<file path="config.mk">
export PLATFORM = asap7
export DESIGN_NAME = trng_word_unpacker
export DESIGN_NICKNAME = d
export VERILOG_FILES = /design/src/rtl/trng_pkg.sv /design/src/rtl/trng_word_queue.sv /design/src/rtl/trng_word_unpacker.sv
export SDC_FILE = /design/constraint.sdc
export NUM_CORES = 1
export LEC_CHECK = 0
export BUFFER_PORTS_ARGS = -buffer_cell BUFx2_ASAP7_75t_R
export CORE_ASPECT_RATIO = 1.75
export CORE_MARGIN = 1
export CORE_UTILIZATION = 55
export CORNER = WC
export CTS_CLUSTER_DIAMETER = 20
export DETAILED_ROUTE_END_ITERATION = 10
export GPL_TIMING_DRIVEN = 1
export PLACE_DENSITY = 0.75
export SLEW_MARGIN = 20
export SYNTH_ARGS = -nofsm -noshare
export SYNTH_HDL_FRONTEND = slang
export SYNTH_SLANG_ARGS = --single-unit
</file>
<file path="constraint.sdc">
# times in ps, capacitances in fF
create_clock -name clk -period 1150 [get_ports clk]
set_clock_uncertainty 10 [all_clocks]
set_input_delay 57.5 -clock clk [delete_from_list [all_inputs] [get_ports clk]]
set_output_delay 57.5 -clock clk [all_outputs]
set_load 2 [all_outputs]
</file>
<file path="src/rtl/trng_pkg.sv">
// Shared definitions for the TRNG word unpacker: default word width,
// serialiser state encoding and the beats-per-word helper.
package trng_pkg;

  localparam int WORD_W_DEF = 16;

  typedef enum logic [0:0] {
    IDLE  = 1'b0,
    SERVE = 1'b1
  } unp_state_e;

  function automatic int beats_per_word(input int word_w, input int out_w);
    return word_w / out_w;
  endfunction

endpackage

</file>
<file path="src/rtl/trng_word_queue.sv">
// Circular word buffer; the caller only pushes when not full (or full with a pop)
// and only pops when not empty.
module trng_word_queue #(
  parameter  int WIDTH = 16,
  parameter  int DEPTH = 4,
  localparam int PTR_W = $clog2(DEPTH),
  localparam int LVL_W = PTR_W + 1
) (
  input  logic             clk,
  input  logic             reset,
  input  logic             push,
  input  logic             pop,
  input  logic [WIDTH-1:0] wdata,
  output logic [WIDTH-1:0] rdata,
  output logic [LVL_W-1:0] level,
  output logic             full,
  output logic             empty
);

  logic [WIDTH-1:0] mem [DEPTH];
  logic [PTR_W-1:0] wr_ptr;
  logic [PTR_W-1:0] rd_ptr;

  assign rdata = mem[rd_ptr];
  assign full  = (level == LVL_W'(DEPTH));
  assign empty = (level == '0);

  always_ff @(posedge clk) begin
    if (push) mem[wr_ptr] <= wdata;
  end

  // DEPTH is a power of two, so the pointers wrap by natural overflow
  always_ff @(posedge clk) begin
    if (reset) begin
      wr_ptr <= '0;
      rd_ptr <= '0;
      level  <= '0;
    end else begin
      if (push) wr_ptr <= wr_ptr + PTR_W'(1);
      if (pop)  rd_ptr <= rd_ptr + PTR_W'(1);
      case ({push, pop})
        2'b10:   level <= level + LVL_W'(1);
        2'b01:   level <= level - LVL_W'(1);
        default: level <= level;
      endcase
    end
  end

endmodule

</file>
<file path="src/rtl/trng_word_unpacker.sv">
// Queues packed TRNG words and serialises them LSB-slice first over valid/ready.
// Optional repetition alarm is built when TRNG_REPCNT_EN is defined.
module trng_word_unpacker
  import trng_pkg::*;
#(
  parameter  int WORD_W    = WORD_W_DEF,
  parameter  int OUT_W     = 4,
  parameter  int DEPTH     = 4,
  parameter  int REP_LIMIT = 3,
  localparam int LVL_W     = $clog2(DEPTH) + 1
) (
  input  logic              clk,
  input  logic              reset,
  input  logic              in_valid,
  input  logic [WORD_W-1:0] in_word,
  input  logic              out_ready,
  output logic              out_valid,
  output logic [OUT_W-1:0]  out_data,
  output logic [LVL_W-1:0]  level,
  output logic              overflow,
  output logic              rep_alarm
);

  localparam int BEATS  = beats_per_word(WORD_W, OUT_W);
  localparam int BEAT_W = (BEATS > 1) ? $clog2(BEATS) : 1;

  unp_state_e        state;
  logic [BEAT_W-1:0] beat;
  logic [WORD_W-1:0] cur_word;
  logic [WORD_W-1:0] q_rdata;
  logic              q_full;
  logic              q_empty;
  logic              push;
  logic              pop;
  logic              hs;
  logic              last_beat;
  logic              rep_block;
  logic [OUT_W-1:0]  slices [BEATS];

  assign out_valid = (state == SERVE);
  assign hs        = out_valid && out_ready;
  assign last_beat = (beat == BEAT_W'(BEATS - 1));
  // Pop from the registered level only: a word pushed this edge is never bypassed
  assign pop       = !q_empty && ((state == IDLE) || (hs && last_beat));
  assign push      = in_valid && !rep_block && (!q_full || pop);

  trng_word_queue #(
    .WIDTH (WORD_W),
    .DEPTH (DEPTH)
  ) u_queue (
    .clk   (clk),
    .reset (reset),
    .push  (push),
    .pop   (pop),
    .wdata (in_word),
    .rdata (q_rdata),
    .level (level),
    .full  (q_full),
    .empty (q_empty)
  );

  always_ff @(posedge clk) begin
    if (reset) begin
      state    <= IDLE;
      beat     <= '0;
      cur_word <= '0;
    end else if (pop) begin
      state    <= SERVE;
      beat     <= '0;
      cur_word <= q_rdata;
    end else if (hs) begin
      if (last_beat) begin
        state <= IDLE;
        beat  <= '0;
      end else begin
        beat <= beat + BEAT_W'(1);
      end
    end
  end

  for (genvar i = 0; i < BEATS; i++) begin : g_slice
    assign slices[i] = cur_word[i*OUT_W +: OUT_W];
  end

  assign out_data = out_valid ? slices[beat] : '0;

  // Words discarded by the repetition alarm are not overflow drops
  always_ff @(posedge clk) begin
    if (reset)                              overflow <= 1'b0;
    else if (in_valid && !rep_block && !push) overflow <= 1'b1;
  end

`ifdef TRNG_REPCNT_EN
  localparam int CNT_W = $clog2(REP_LIMIT + 1);

  logic [WORD_W-1:0] prev_word;
  logic              have_prev;
  logic [CNT_W-1:0]  rep_cnt;
  logic [CNT_W-1:0]  rep_cnt_nxt;
  logic              alarm_q;

  assign rep_cnt_nxt = (have_prev && (in_word == prev_word)) ? rep_cnt + CNT_W'(1)
                                                             : CNT_W'(1);

  always_ff @(posedge clk) begin
    if (reset) begin
      prev_word <= '0;
      have_prev <= 1'b0;
      rep_cnt   <= '0;
      alarm_q   <= 1'b0;
    end else if (push) begin
      prev_word <= in_word;
      have_prev <= 1'b1;
      rep_cnt   <= rep_cnt_nxt;
      if (rep_cnt_nxt >= CNT_W'(REP_LIMIT)) alarm_q <= 1'b1;
    end
  end

  assign rep_block = alarm_q;
  assign rep_alarm = alarm_q;
`else
  assign rep_block = 1'b0;
  assign rep_alarm = 1'b0;
`endif

endmodule

</file>
### Word-level counts from Yosys, hierarchy flattened

Memories as Yosys holds them, arrays and structs flattened. A register that Yosys moved wholly into a read port is not among the register bits.
Index checks and enable logic that the tools add are counted.

* output and inout bits: 10
* bits in writable memories: 64
* memories kept: 1
* input bits: 20
* register bits after elaboration: 11

* add/sub/neg operators: 5
* bitwise gates (word level): 2
* muxes and demuxes: 11
* magnitude comparators: 1
* equal/unequal tests: 4
* reduce and logical (&&, ||, !) cells: 16

Memories
* u_queue.mem: depth 4, width 16, read ports 1, clocked after Yosys merged registers in 1, wr ports 1, line trng_word_queue.sv:20 `logic [WIDTH-1:0] mem [DEPTH];`

Operators by type and width (count)
* 2-to-1 mux 4 bit: 3
* binary-select mux 4 bit (select 2 bit): 1
* adder 2 x 1 -> 2 bit (second input constant): 3
* case mux 3 bit (2 select lines): 1
* nonzero test 2 bit: 3
* logical AND 1 bit: 5
* 2-to-1 mux 1 bit: 5
* == test 2 bit (second input constant): 2
* adder 3 x 1 -> 3 bit (second input constant): 1
* == test 3 bit (second input constant): 1
* greater-or-equal comparator 3 bit (second input constant): 1
* logical NOT 1 bit: 3
* logical NOT 3 bit: 1
* NOT 2 -> 3 bit: 1
* subtractor 3 x 1 -> 3 bit (second input constant): 1
* == test 2 x 1 -> 1 bit (second input constant): 1
* logical OR 1 bit: 2
* 2-to-1 mux 2 bit: 1
* AND reduction 2 bit: 1
* OR reduction 2 bit: 1
* NOT 1 bit: 1

### Depth between registers and ports, before layout

Gate-level depths: netlist of the first run.

* depth in word-level cells: 8
* depth in mapped cells: 9
* depth with buffers taken out: 5

### Hierarchy

From an unflattened synthesis of the first run, not the netlist that was laid out.

* cell total of the unflattened synthesis: 513
* area total of the unflattened synthesis: 64.619 µm²

Modules (own cells, without submodules)
* trng_word_queue: instances 1, cells each 377, area an instance 48.129 µm², sequential area each 21.287 µm²
* trng_word_unpacker: instances 1, cells each 136, area an instance 16.490 µm², sequential area each 5.832 µm²

### Worst setup path after synthesis of the first run

No wires, ideal clock.

* kind: register to register
* start point: register beat[0]
* end point: register cur_word[8] (read register of u_queue.mem)
* data required time: 1113.2 ps
* library setup time: 26.8 ps
* period minus slack after synthesis: 396.2 ps
* cell stages (with the launch flop): 9
* slack: 753.8 ps
* arrival time: 359.3 ps
* cell sequence: DFFHQNx1 BUFx12f NOR2x2 AOI21x1 OR2x2 BUFx12f BUFx3 OA211x2 BUFx6f

* word-level cells in the longest chain between the ends: 4

Ends and longest elaborated chain
* from (decl): line trng_word_unpacker.sv:28 `logic [BEAT_W-1:0] beat;`
* from (signal assigned): line trng_word_unpacker.sv:76 `beat <= beat + BEAT_W'(1);`
* == test 2 bit: line trng_word_unpacker.sv:42 `assign last_beat = (beat == BEAT_W'(BEATS - 1));`
* logical AND 1 bit: line trng_word_unpacker.sv:44 `assign pop = !q_empty && ((state == IDLE) || (hs && last_beat));`
* logical OR 1 bit: line trng_word_unpacker.sv:44
* logical AND 1 bit: line trng_word_unpacker.sv:44
* to (decl): line trng_word_unpacker.sv:29 `logic [WORD_W-1:0] cur_word;`

Every way passes these cells.
A chain may end at the register's enable or synchronous reset.

### Worst setup path after layout of the first run

* start point: register beat[0]
* end point: register u_queue.rd_ptr[0]

* word-level cells in the longest chain between the ends: 4

Ends and longest elaborated chain
* == test 2 bit: line trng_word_unpacker.sv:42
* logical AND 1 bit: line trng_word_unpacker.sv:44
* logical OR 1 bit: line trng_word_unpacker.sv:44
* logical AND 1 bit: line trng_word_unpacker.sv:44
* to (signal assigned): line trng_word_queue.sv:40 `if (pop) rd_ptr <= rd_ptr + PTR_W'(1);`
* to (decl): line trng_word_queue.sv:22 `logic [PTR_W-1:0] rd_ptr;`

Every way passes these cells.

==> results by group, run 1 <==
Floorplan
  – Top-level port count: 30
  – Die boundary width: 10.12 um
  – Die height: 16.21 um
  – Starting density of the core: 0.5618
  – Area enclosed by the die boundary: 164.0 um^2
  – Number of core rows: 52
  – Core box area: approximately 110 um^2

Clock tree
  – Cell at the root of the clock tree: BUFx4
  – Post-CTS Hold Fix Bufs: 18
  – Clock net sink count: 91
  – Clock Latency Late Sink: 94 ps
  – CTS tree: built
  – Number of gates resized after CTS: 0
  – Max H-tree Level: 3
  – Maximum root-to-sink buffer count: 2
  – Post-CTS setup repair buffer count: 0
  – Total clock buffers created by CTS: 9
  – Clock-pin slew on the worst setup and hold paths: 39 ps

Worst setup path
  – R2R Setup Slk: roughly 590 ps
  – Kind of launch point of the worst setup path: register
  – Depth of the most critical reg-to-reg path: 6
  – RR Startpoint: beat[0]
  – CP Data Arrival Time: 625 ps
  – Crit path max fanout: 37
  – Worst r2r dst: u_queue.rd_ptr[0]
  – Kind of critical path: reg -> reg
  – Data required time of the critical path: 1219 ps
  – Critical path capture point type: register

Yosys
  – Net count after synthesis: approximately 510
  – Post-synthesis area per instance: 0.1303 um^2
  – Synth top area cells: DFFHQNx1, NAND2x1, OA21x2, OA211x2, BUFx2
  – Number of distinct library cells after synthesis: 29
  – Fraction of registers with async set or reset after synthesis: 0
  – Most area-hungry cell type in the Yosys netlist: DFFHQNx1
  – Post-synthesis cell area: approximately 63 um^2
  – Commonest register cell after synthesis: DFFHQNx1
  – Number of warning messages in the yosys log: 1
  – Most numerous cell in the Yosys netlist: NAND2x1
  – Flip-flop and latch count after synthesis: 91
  – Share of synthesized area occupied by flip-flops and latches: 0.4181
  – Gate Count Post-Synth: 487
  – Synth cell count leaders: NAND2x1, DFFHQNx1, OA21x2
  – Area fraction of the dominant cell type after synthesis: 0.4181

Global routing
  – Vias in the first global route: 3,566
  – First-pass GRT wire length: 1609 um
  – Largest net degree at the start of global routing: 42
  – Total gr overflow: 0
  – Aggregate global-route resource usage: 0.07521

STA
  – Final setup violation count: 0
  – Setup repair after global routing missed its margin: no
  – Final critical path time including I/O delays and setup: 556.6 ps
  – Slew Limit Headroom: 0.2496
  – Fin. max-slew vios: 0
  – Tcrit/Tclk final: 0.4840
  – Final setup slack of the worst path: 593.4 ps
  – Maximum clock frequency: approximately 1800 MHz
  – Hold violation count in the final report: 0
  – Summed negative setup slack over all endpoints: 0 ps
  – Transition time of the tightest slew-check pin: roughly 240 ps

Final layout
  – Nets: ~530
  – Share of post-route cells with drive strength above 1: 0.4094
  – Number of fillers in the final layout: 624
  – Utilization of the core after routing: 0.6018
  – Area added between synthesis and finish: 7.121%
  – Number of antenna cells inserted: 0
  – FF/Latch Area: 26.56 um^2
  – Multi-input gate area: 30.69 um^2
  – Count of non-filler cells in the finished layout: slightly above 600

Detailed routing
  – Pre-antenna DRT Iters: 4
  – Highest routed layer: M5
  – Drt drc: 0
  – DR vias: 3,902
  – Wire length per cell after detailed routing: 1.554 um
  – Total routed wire length on the M2 layer: about 390 um
  – Number of violations reported at the end of detailed-routing iteration 0: 93
  – Total routed wirelength: about 960 um
  – M3 wire length: 495 um
  – Post-DRT Antenna Nets: 0
  – Ratio of routed vias to standard cells: 6.324
  – Amount of wire on M4 after detailed routing: 57 um

Power and ir drop
  – Switching power: around 0.000065 W
  – Net Sw Frac: 0.2856
  – Lkg Pwr: 772.9 nW
  – Cell area power density: 3326 mW/mm^2
  – Combinational fraction of design power: 0.295
  – Share of total power in sequential cells: 0.531
  – Peak supply drop: 0.0009521 V
  – Clk network pwr share: 0.173
  – Cell-internal power: 0.0001608 W
  – Total power draw: 0.0002261 W

Placement
  – Number of I/O port buffers: 28
  – Final Wtd Congestion: between 0.5 and 0.6
  – Instance count after placement with tap cells included: 577
  – Dpl ws: 546.8 ps
  – HPWL after detailed placement: approximately 630 um

Run status
  – Outcome: complete, no violations

Hold path
  – Hold/Removal Path Class: in -> reg
  – Worst Hold Depth: 3
  – Hold Path Sink: out_valid
  – Beginning of the worst hold path: out_ready

Run
  – Max-cap violations: 0
## worst max-delay path, cell delays in order, from the launching register on
cell and delay (ps):
DFFHQNx1 120, BUFx6f 49, NOR2x2 17, AOI21x1 77
OR2x2 153, XNOR2x2 76, AND2x2 30
## sequential cells by signal, indices dropped and copies added (netlist names)
| register | flops |
|---|---|
| u_queue.mem | 64 |
| cur_word | 16 |
| u_queue.level | 3 |
| beat | 2 |
| u_queue.rd_ptr | 2 |
| u_queue.wr_ptr | 2 |
| out_valid | 1 |
| overflow | 1 |
## worst max-delay path by stage
| stage | startpoint | to | slack, ps | cells after the start |
|---|---|---|---|---|
| final | beat[0] | u_queue.rd_ptr[0] | 593 | 6 |
| after global routing | beat[0] | u_queue.rd_ptr[0] | 578 | 6 |
| after CTS | beat[0] | u_queue.rd_ptr[0] | 542 | 5 |
| after detailed placement | beat[0] | u_queue.rd_ptr[0] | 547 | 5 |
| after global placement | beat[0] | u_queue.rd_ptr[0] | 552 | 5 |
| after floorplan | beat[0] | cur_word[8] | 754 | 8 |
## logic make-up after synthesis
| family | Yosys count | share of synthesized area |
|---|---|---|
| buf+inv | 86 | 0.09786 |
| simple gates | 155 | 0.2155 |
| flops | 91 | 0.4181 |
| xor+xnor | 5 | 0.01263 |
| other cells | 1 | 0.0006892 |
| compound gates | 149 | 0.2552 |
## cell usage in the layout (no fill, tap or decap), types with 13 or more instances in the layout
| cell | count |
|---|---|
| AO21x1 | 15 |
| OA211x2 | 40 |
| NAND2x1 | 110 |
| INVx1 | 41 |
| OA21x2 | 70 |
| DFFHQNx1 | 89 |
| BUFx2 | 49 |
| OAI21x1 | 14 |
| OR2x2 | 13 |
## final cells by class
class / instances / area share
sequential: 91 / 0.3907
inverter: 42 / 0.02724
tap: 104 / 0.04461
timing repair buffer: 54 / 0.06305
clock buffer: 12 / 0.01801
multi-input combinational: 309 / 0.4514
clock inverter: 4 / 0.004289
tie: 1 / 0.0006434
## metrics by stage
stage / cell area, um^2 / hold WS [ps]
2_1_floorplan: 63.47 / 38.82
3_3_place_gp: 64.37 / 70.63
3_5_place_dp: 64.37 / 70.35
4_1_cts: 67.20 / 8.569
5_1_grt: 67.99 / 7.423
6_report: 67.99 / 9.117
## metal layers
layer | global-route usage | up-vias
M4 | 0.01949 | 22
M5 | 0.02260 | 0
M3 | 0.1592 | 135
M7 | 0 | -
M1 | - | 1644
M2 | 0.1629 | 2101
M6 | 0 | 0
## power groups by stage
stage | registers (W) | logic [W] | clock network (W)
3_5_place_dp | 0.000125 | 0.0000632 | 0
5_1_grt | 0.000121 | 0.0000706 | 0.0000419
6_report | 0.000120 | 0.0000668 | 0.0000392
3_3_place_gp | 0.000125 | 0.0000626 | 0
4_1_cts | 0.000122 | 0.0000644 | 0.0000397
2_1_floorplan | 0.000122 | 0.0000636 | 0
Power figures use the tool's default switching activity.
==> run 2, diff against run 1 <==
--- a/config.mk
+++ b/config.mk
@@ -13,7 +13,7 @@
 export CTS_CLUSTER_DIAMETER = 20
 export DETAILED_ROUTE_END_ITERATION = 10
 export GPL_TIMING_DRIVEN = 1
-export PLACE_DENSITY = 0.75
+export PLACE_DENSITY = 0.78
 export SLEW_MARGIN = 20
 export SYNTH_ARGS = -nofsm -noshare
 export SYNTH_HDL_FRONTEND = slang
==> constraint.sdc (replaced) <==
# times in ps, capacitances in fF
create_clock -name clk -period 450 [get_ports clk]
set_clock_uncertainty 10 [all_clocks]
set_input_delay 22.5 -clock clk [delete_from_list [all_inputs] [get_ports clk]]
set_output_delay 22.5 -clock clk [all_outputs]
set_load 2 [all_outputs]
==> run 2 against run 1 <==
Compared with the run above: die area is the same; setup slack lost 570 ps; critical endpoint is now out_data[2]; final cell count grew 4.7%; clock power grew to 4.2 times the previous value; worst hold slack lost 1.1 ps; core utilization grew 3.4 points; sequential share of layout area shrank 2.1 points; largest power group unchanged; sequential power grew to 2.6 times the previous value; register-to-register slack lost 550 ps; critical path depth shrank 1.
==> results by group, run 2 (synthesis results as in run 1) <==
Run status
  – Outcome: complete, no violations (unchanged)

Floorplan
  – Core box area: 113.0 um^2 (unchanged)
  – Number of core rows: 52 (unchanged)
  – Die height: 16.21 um (unchanged)
  – Top-level port count: 30 (unchanged)
  – Die boundary width: 10.12 um (unchanged)
  – Starting density of the core: 0.5618 (unchanged)
  – Area enclosed by the die boundary: 164.0 um^2 (unchanged)

Clock tree
  – Post-CTS setup repair buffer count: 0 (unchanged)
  – Cell at the root of the clock tree: BUFx4 (unchanged)
  – Clock-pin slew on the worst setup and hold paths: 39 ps (about the same)
  – Max H-tree Level: 3 (unchanged)
  – Clock Latency Late Sink: 94 ps (about the same)
  – Clock net sink count: 91 (unchanged)
  – Total clock buffers created by CTS: 9 (unchanged)
  – Maximum root-to-sink buffer count: 2 (unchanged)
  – CTS tree: built (unchanged)

Power and ir drop
  – Combinational fraction of design power: 0.273 (was 0.295)
  – Cell area power density: 8965 mW/mm^2 (was 3326 mW/mm^2)
  – Net Sw Frac: 0.2639 (was 0.2856)
  – Lkg Pwr: 851.9 nW (was 772.9 nW)
  – Cell-internal power: 0.0004733 W (was 0.0001608 W)
  – Peak supply drop: 0.003503 V (was 0.0009521 V)
  – Share of total power in sequential cells: 0.475 (was 0.531)
  – Clk network pwr share: 0.253 (was 0.173)
  – Switching power: 0.0001700 W (was 0.00006458 W)

Detailed routing
  – DR vias: 4,044 (was 3,902)
  – Pre-antenna DRT Iters: 3 (was 4)
  – Drt drc: 0 (unchanged)
  – Ratio of routed vias to standard cells: 6.260 (was 6.324)
  – Post-DRT Antenna Nets: 0 (unchanged)
  – Number of violations reported at the end of detailed-routing iteration 0: 66 (was 93)
  – Wire length per cell after detailed routing: 1.560 um (was 1.554 um)
  – Total routed wirelength: 1008 um (was 959 um)

Final layout
  – Most common cell after layout, fill and taps aside: NAND2x1 (unchanged)
  – Area added between synthesis and finish: 13.21% (was 7.121%)
  – Utilization of the core after routing: 0.6360 (was 0.6018)
  – Number of antenna cells inserted: 0 (unchanged)
  – Register name with the most flops: u_queue.mem (unchanged)
  – Number of flip-flops under the largest register name: 64 (unchanged)
  – Share of post-route cells with drive strength above 1: 0.4410 (was 0.4094)
  – Cell area after layout: 71.85 um^2 (was 67.99 um^2)
  – Largest registers in the final layout: u_queue.mem x64, cur_word x16, u_queue.level x3 (unchanged)
  – Nets: 557 (was 528)
  – Top library cells by usage in the layout, fill and taps aside: NAND2x1, DFFHQNx1, BUFx2 (was NAND2x1, DFFHQNx1, OA21x2)

Placement
  – Number of I/O port buffers: 28 (unchanged)
  – Post-placement cell area: 65.89 um^2 (was 64.37 um^2)
  – Dpl ws: 53.15 ps (was 546.8 ps)
  – Final Wtd Congestion: 0.5440 (was 0.5314)
  – HPWL after detailed placement: 691.3 um (was 629.2 um)

Worst setup path
  – Longest individual stage delay on the worst path: 104 ps (was 153 ps)
  – Worst r2r dst: u_queue.rd_ptr[0] (unchanged)
  – CP Data Arrival Time: 392 ps (was 625 ps)
  – Cell at the slowest stage of the critical path: DFFHQNx1 (was OR2x2)
  – RR Startpoint: beat[1] (was beat[0])
  – Data required time of the critical path: 418 ps (was 1219 ps)
  – Kind of launch point of the worst setup path: register (unchanged)
  – Critical Path, Cell by Cell: BUFx6f -> NAND2x1 -> OA211x2 -> OA21x2 -> BUFx2 (was BUFx6f -> NOR2x2 -> AOI21x1 -> OR2x2 -> XNOR2x2 -> AND2x2)
  – R2R Setup Slk: 42 ps (was 593 ps)
  – Depth of the most critical reg-to-reg path: 6 (unchanged)
  – Kind of critical path: reg -> out (was reg -> reg)
  – Critical path capture point type: primary output (was register)
  – Worst setup endpoint: out_data[2] (was u_queue.rd_ptr[0])
  – Crit path max fanout: 18 (was 37)
  – Launch point of the critical path: beat[0] (unchanged)

Global routing
  – First-pass GRT wire length: 1705 um (was 1609 um)
  – Vias in the first global route: 3,862 (was 3,566)
  – Aggregate global-route resource usage: 0.07930 (was 0.07521)
  – Total gr overflow: 0 (unchanged)
  – Largest net degree at the start of global routing: 38 (was 42)

STA
  – Final setup slack of the worst path: 25.08 ps (was 593.4 ps)
  – Tcrit/Tclk final: 0.9443
  – Transition time of the tightest slew-check pin: 169.8 ps (was 240.1 ps)
  – Final setup violation count: 0 (unchanged)
  – Summed negative setup slack over all endpoints: 0 ps (unchanged)
  – Maximum clock frequency: 2353 MHz
  – Setup repair after global routing missed its margin: no (unchanged)
  – Fin. max-slew vios: 0 (unchanged)
  – Slew Limit Headroom: 0.4693 (was 0.2496)
  – Final critical path time including I/O delays and setup: 424.9 ps
  – Hold violation count in the final report: 0 (unchanged)

Hold path
  – Hold/Removal Path Class: in -> reg (unchanged)
  – Worst Hold Depth: 5 (was 3)

Run
  – Max-cap violations: 0 (unchanged)
run 2: cell types whose count changed in the layout (fill, tap and decap cells not counted):
cell    previous run  this run
BUFx2             49        71
BUFx4f             3         2
BUFx3              2         1
BUFx6f             2         9
BUFx24             0         3
BUFx10             1         2
INVx5              0         1
INVx3              4         0
BUFx5              0         1
run 2: per-stage QoR:
step / hold slack [ps] / power, W / cells
floorplan: 3.822 / 0.0004718 / 487
global placement: 36.66 / 0.0004811 / 590
detailed placement: 36.01 / 0.0004838 / 590
CTS: 1.666 / 0.0006456 / 643
global route: 3.251 / 0.0006635 / 646
finish: 8.028 / 0.0006442 / 646
run 2: how the worst min path moves through the flow:
stage	endpoint	slack, ps	startpoint
floorplan	out_valid	4	reset
global placement	out_valid	37	reset
detailed placement	out_valid	36	reset
CTS	out_valid	2	reset
global route	u_queue.mem[3][11]	3	in_word[11]
finish	beat[0]	8	out_ready
run 2: worst max-delay path: cells and delay by family, from the launching register on:
kind | cells | cell delay [ps]
AO/OA/AOI/OAI | 2 | 93
buffers and inverters | 2 | 84
flip-flops | 1 | 104
AND/OR/NAND/NOR | 1 | 17
run 2: area by class of cell:
type	count	area, um^2
timing repair buffer	83	6.809
tap	104	3.033
clock inverter	1	0.1021
fill	590	41.12
multi-input combinational	309	30.69
inverter	42	1.852
tie	1	0.04374
clock buffer	15	2.756
sequential	91	26.56
run 2: per-layer routing:
| metal | wire length [um] | vias to the layer above | part of all wire | track usage |
|---|---|---|---|---|
| M1 | - | 1702 | - | - |
| M2 | 390 | 2194 | 0.39 | 0.1686 |
| M3 | 538 | 123 | 0.53 | 0.1705 |
| M4 | 51 | 25 | 0.051 | 0.01620 |
| M5 | 28 | 0 | 0.028 | 0.02812 |
| M6 | 0 | 0 | 0 | 0 |
| M7 | 0 | - | 0 | 0 |
run 2: repair_timing:
action / CTS / global route
endpoints found under the hold margin: 68 / 4
setup endpoints to repair: 4 / 4
hold buffers: 37 / 1
gates resized for setup: 1 / 3
run 2: power by group through the flow:
stage          registers (W)  clock network (W)  logic [W]
6_report            0.000306           0.000163   0.000176
5_1_grt             0.000309           0.000169   0.000185
4_1_cts             0.000306           0.000164   0.000175
3_5_place_dp        0.000314                  0   0.000170
3_3_place_gp        0.000313                  0   0.000168
2_1_floorplan       0.000310                  0   0.000162
==> run 3, diff against run 2 <==
--- a/config.mk
+++ b/config.mk
@@ -5,9 +5,10 @@
 export SDC_FILE = /design/constraint.sdc
 export NUM_CORES = 1
 export LEC_CHECK = 0
+export ABC_AREA = 1
 export BUFFER_PORTS_ARGS = -buffer_cell BUFx2_ASAP7_75t_R
 export CORE_ASPECT_RATIO = 1.75
-export CORE_MARGIN = 1
+export CORE_MARGIN = 2
 export CORE_UTILIZATION = 55
 export CORNER = WC
 export CTS_CLUSTER_DIAMETER = 20
==> run 3 against run 2 <==
Compared with the run above: sequential share of layout area up 0.72 points; synthesized area up 0.53%; sequential cell count unchanged; combinational power up 76%; synthesized cell count down 3.3%; setup slack worse by 11 ps; largest power group unchanged.
==> results by group, run 3 <==
Yosys
  – Number of warning messages in the yosys log: 1 (unchanged)
  – Synth top area cells: DFFHQNx1, AOI21x1, AO21x1, NOR2x1, NAND2x1 (was DFFHQNx1, NAND2x1, OA21x2, OA211x2, BUFx2)
  – Area fraction of the dominant cell type after synthesis: 0.4159 (was 0.4181)
  – Commonest register cell after synthesis: DFFHQNx1 (unchanged)
  – Fraction of registers with async set or reset after synthesis: 0 (unchanged)
  – Post-synthesis cell area: 63.80 um^2 (was 63.47 um^2)
  – Synth cell count leaders: DFFHQNx1, AO21x1, NOR2x1 (was NAND2x1, DFFHQNx1, OA21x2)
  – Number of distinct library cells after synthesis: 27 (was 29)
  – Post-synthesis area per instance: 0.1355 um^2 (was 0.1303 um^2)
  – Share of synthesized area occupied by flip-flops and latches: 0.4159 (was 0.4181)
  – Most numerous cell in the Yosys netlist: DFFHQNx1 (was NAND2x1)
  – Gate Count Post-Synth: 471 (was 487)
  – Net count after synthesis: 491 (was 507)
  – Flip-flop and latch count after synthesis: 91 (unchanged)
  – Most area-hungry cell type in the Yosys netlist: DFFHQNx1 (unchanged)

Final layout
  – Multi-input gate area: 31.33 um^2 (was 30.69 um^2)
  – Area added between synthesis and finish: 10.40% (was 13.21%)
  – Most common cell after layout, fill and taps aside: DFFHQNx1 (was NAND2x1)
  – Number of fillers in the final layout: 600 (was 590)
  – Number of flip-flops under the largest register name: 64 (unchanged)
  – Utilization of the core after routing: 0.6235 (was 0.6360)
  – FF/Latch Area: 26.55 um^2 (was 26.56 um^2)
  – Top library cells by usage in the layout, fill and taps aside: DFFHQNx1, BUFx2, AO21x1, NOR2x1, NAND2x1 (was NAND2x1, DFFHQNx1, BUFx2)
  – Register name with the most flops: u_queue.mem (unchanged)
  – Largest registers in the final layout: u_queue.mem x64, cur_word x16, u_queue.level x3 (unchanged)
  – Number of antenna cells inserted: 0 (unchanged)
  – Count of non-filler cells in the finished layout: 622 (was 646)
  – Share of post-route cells with drive strength above 1: 0.2973 (was 0.4410)
  – Nets: 533 (was 557)

Placement
  – Instance count after placement with tap cells included: 566 (was 590)
  – Number of I/O port buffers: 28 (unchanged)
  – Final Wtd Congestion: 0.5257 (was 0.5440)
  – HPWL after detailed placement: 718.8 um (was 691.3 um)

Clock tree
  – Clock Latency Late Sink: 94 ps (about the same)
  – Max H-tree Level: 3 (unchanged)
  – Maximum root-to-sink buffer count: 2 (unchanged)
  – Cell at the root of the clock tree: BUFx4 (unchanged)
  – Clock-pin slew on the worst setup and hold paths: 41 ps (was 39 ps)
  – CTS tree: built (unchanged)
  – Clock net sink count: 91 (unchanged)
  – Total clock buffers created by CTS: 9 (unchanged)

STA
  – Hold violation count in the final report: 0 (unchanged)
  – Summed negative setup slack over all endpoints: 0 ps (unchanged)
  – Slew Limit Headroom: 0.3401 (was 0.4693)
  – Fin. max-slew vios: 0 (unchanged)
  – Setup repair after global routing missed its margin: yes (was no)
  – Final critical path time including I/O delays and setup: 436.0 ps (was 424.9 ps)
  – Transition time of the tightest slew-check pin: 211.2 ps (was 169.8 ps)
  – Tcrit/Tclk final: 0.9690 (was 0.9443)
  – Maximum clock frequency: 2293 MHz (was 2353 MHz)
  – Final setup violation count: 0 (unchanged)

Detailed routing
  – Amount of wire on M4 after detailed routing: 59 um (was 51 um)
  – Highest routed layer: M5 (unchanged)
  – Total routed wire length on the M2 layer: 388 um (was 390 um)
  – Post-DRT Antenna Nets: 0 (unchanged)
  – Ratio of routed vias to standard cells: 6.268 (was 6.260)
  – Number of violations reported at the end of detailed-routing iteration 0: 90 (was 66)
  – M3 wire length: 535 um (was 538 um)
  – DR vias: 3,899 (was 4,044)
  – Wire length per cell after detailed routing: 1.622 um (was 1.560 um)
  – Drt drc: 0 (unchanged)
  – Pre-antenna DRT Iters: 3 (unchanged)
  – Total routed wirelength: 1009 um (was 1008 um)

Floorplan
  – Starting density of the core: 0.5648 (was 0.5618)
  – Die boundary width: 12.14 um (was 10.12 um)
  – Core box area: 113.0 um^2 (unchanged)
  – Die height: 18.25 um (was 16.21 um)
  – Number of core rows: 52 (unchanged)
  – Area enclosed by the die boundary: 221.5 um^2 (was 164.0 um^2)
  – Top-level port count: 30 (unchanged)

Worst setup path
  – Data required time of the critical path: 511 ps (was 418 ps)
  – Critical path capture point type: register (was primary output)
  – Critical Path, Cell by Cell: BUFx3 -> NOR2x2 -> AOI21x1 -> AOI21x1 -> INVx3 -> OR3x1 -> BUFx6f -> NOR2x2 -> AOI21x1 (was BUFx6f -> NAND2x1 -> OA211x2 -> OA21x2 -> BUFx2)
  – CP Data Arrival Time: 497 ps (was 392 ps)
  – Kind of critical path: reg -> reg (was reg -> out)
  – Kind of launch point of the worst setup path: register (unchanged)
  – Most prevalent standard cell on the critical path: AOI21x1
  – Longest individual stage delay on the worst path: 88 ps (was 104 ps)
  – Crit path max fanout: 33 (was 18)
  – Cell at the slowest stage of the critical path: DFFHQNx1 (unchanged)

Global routing
  – Vias in the first global route: 3,853 (was 3,862)
  – Largest net degree at the start of global routing: 35 (was 38)
  – Aggregate global-route resource usage: 0.05761 (was 0.07930)
  – Total gr overflow: 0 (unchanged)
  – First-pass GRT wire length: 1741 um (was 1705 um)

Power and ir drop
  – Total power draw: 0.0008191 W (was 0.0006442 W)
  – Cell area power density: 11,630 mW/mm^2 (was 8965 mW/mm^2)
  – Peak supply drop: 0.003076 V (was 0.003503 V)
  – Lkg Pwr: 795.6 nW (was 851.9 nW)

Run status
  – Outcome: complete, no violations (unchanged)

Run
  – Max-cap violations: 0 (unchanged)

Hold path
  – Hold/Removal Path Class: in -> reg (unchanged)
run 3: cell types whose count changed after synthesis, sizes merged, moves of 24 or more:
cell	change
AO21	+40
OA21	-62
NAND2	-57
NOR2	+69
OA211	-24
AOI21	+49
INV	-25
run 3: power by group:
part	leakage (nW)	internal [W]	total, W	switching, W
clock	42.3	0.0000748	0.000136	0.0000614
combinational	477	0.000154	0.000309	0.000155
sequential	276	0.000317	0.000373	0.0000559
run 3: worst max-delay path, delay by kind of cell, from the launching register on:
kind / cells / cell delay [ps]
simple gates: 3 / 81
buf+inv: 3 / 119
flops: 1 / 88
compound gates: 3 / 90
run 3: area by class of cell:
type | count | share of cell area
Multi-Input combinational cell | 311 | 0.4448
Sequential cell | 91 | 0.3769
Timing Repair Buffer | 82 | 0.09025
Tap cell | 104 | 0.04306
Clock buffer | 15 | 0.03146
Inverter | 17 | 0.01180
Clock inverter | 1 | 0.001035
Tie cell | 1 | 0.0006210
run 3: kinds of logic after synthesis:
| group | share of synthesized area |
|---|---|
| AO/OA/AOI/OAI | 0.2518 |
| XOR/XNOR | 0.007541 |
| buffers and inverters | 0.09232 |
| flip-flops | 0.4159 |
| other | 0.0006856 |
| AND/OR/NAND/NOR | 0.2317 |
run 3: worst paths after layout:
path,startpoint,to,slack (ps),cells after the start
worst max-delay path,beat[1],u_queue.mem[3][5],14,9
worst max register to register,beat[1],u_queue.mem[3][5],14,9
worst min register to register,u_queue.mem[3][12],u_queue.mem[3][12],66,1
worst min-delay path,in_word[14],u_queue.mem[2][14],4,5
run 3: layer usage:
layer,vias to the layer above,global-route usage
M2,2099,0.1220
M6,0,0
M1,1646,-
M4,24,0.01211
M3,130,0.1234
M5,0,0.02059
M7,-,0
run 3: through the flow:
step | cell area (um^2) | hold slack, ps | worst slack, ps
2_1_floorplan | 63.80 | 3.822 | 30.34
3_3_place_gp | 65.17 | 41.67 | 44.09
3_5_place_dp | 65.17 | 41.51 | 35.55
4_1_cts | 70.33 | 1.979 | 6.106
5_1_grt | 70.44 | 0.3774 | -1.522
6_report | 70.44 | 3.604 | 13.95
run 3: repair_timing:
item                                   in CTS  in global routing
resized for setup                           1                  1
setup endpoints to repair                   4                 12
setup buffers                               1                  1
gates cloned                                0                  0
endpoints found under the hold margin      70                  0
pin swaps                                   0                  0
hold buffers                               38                  0
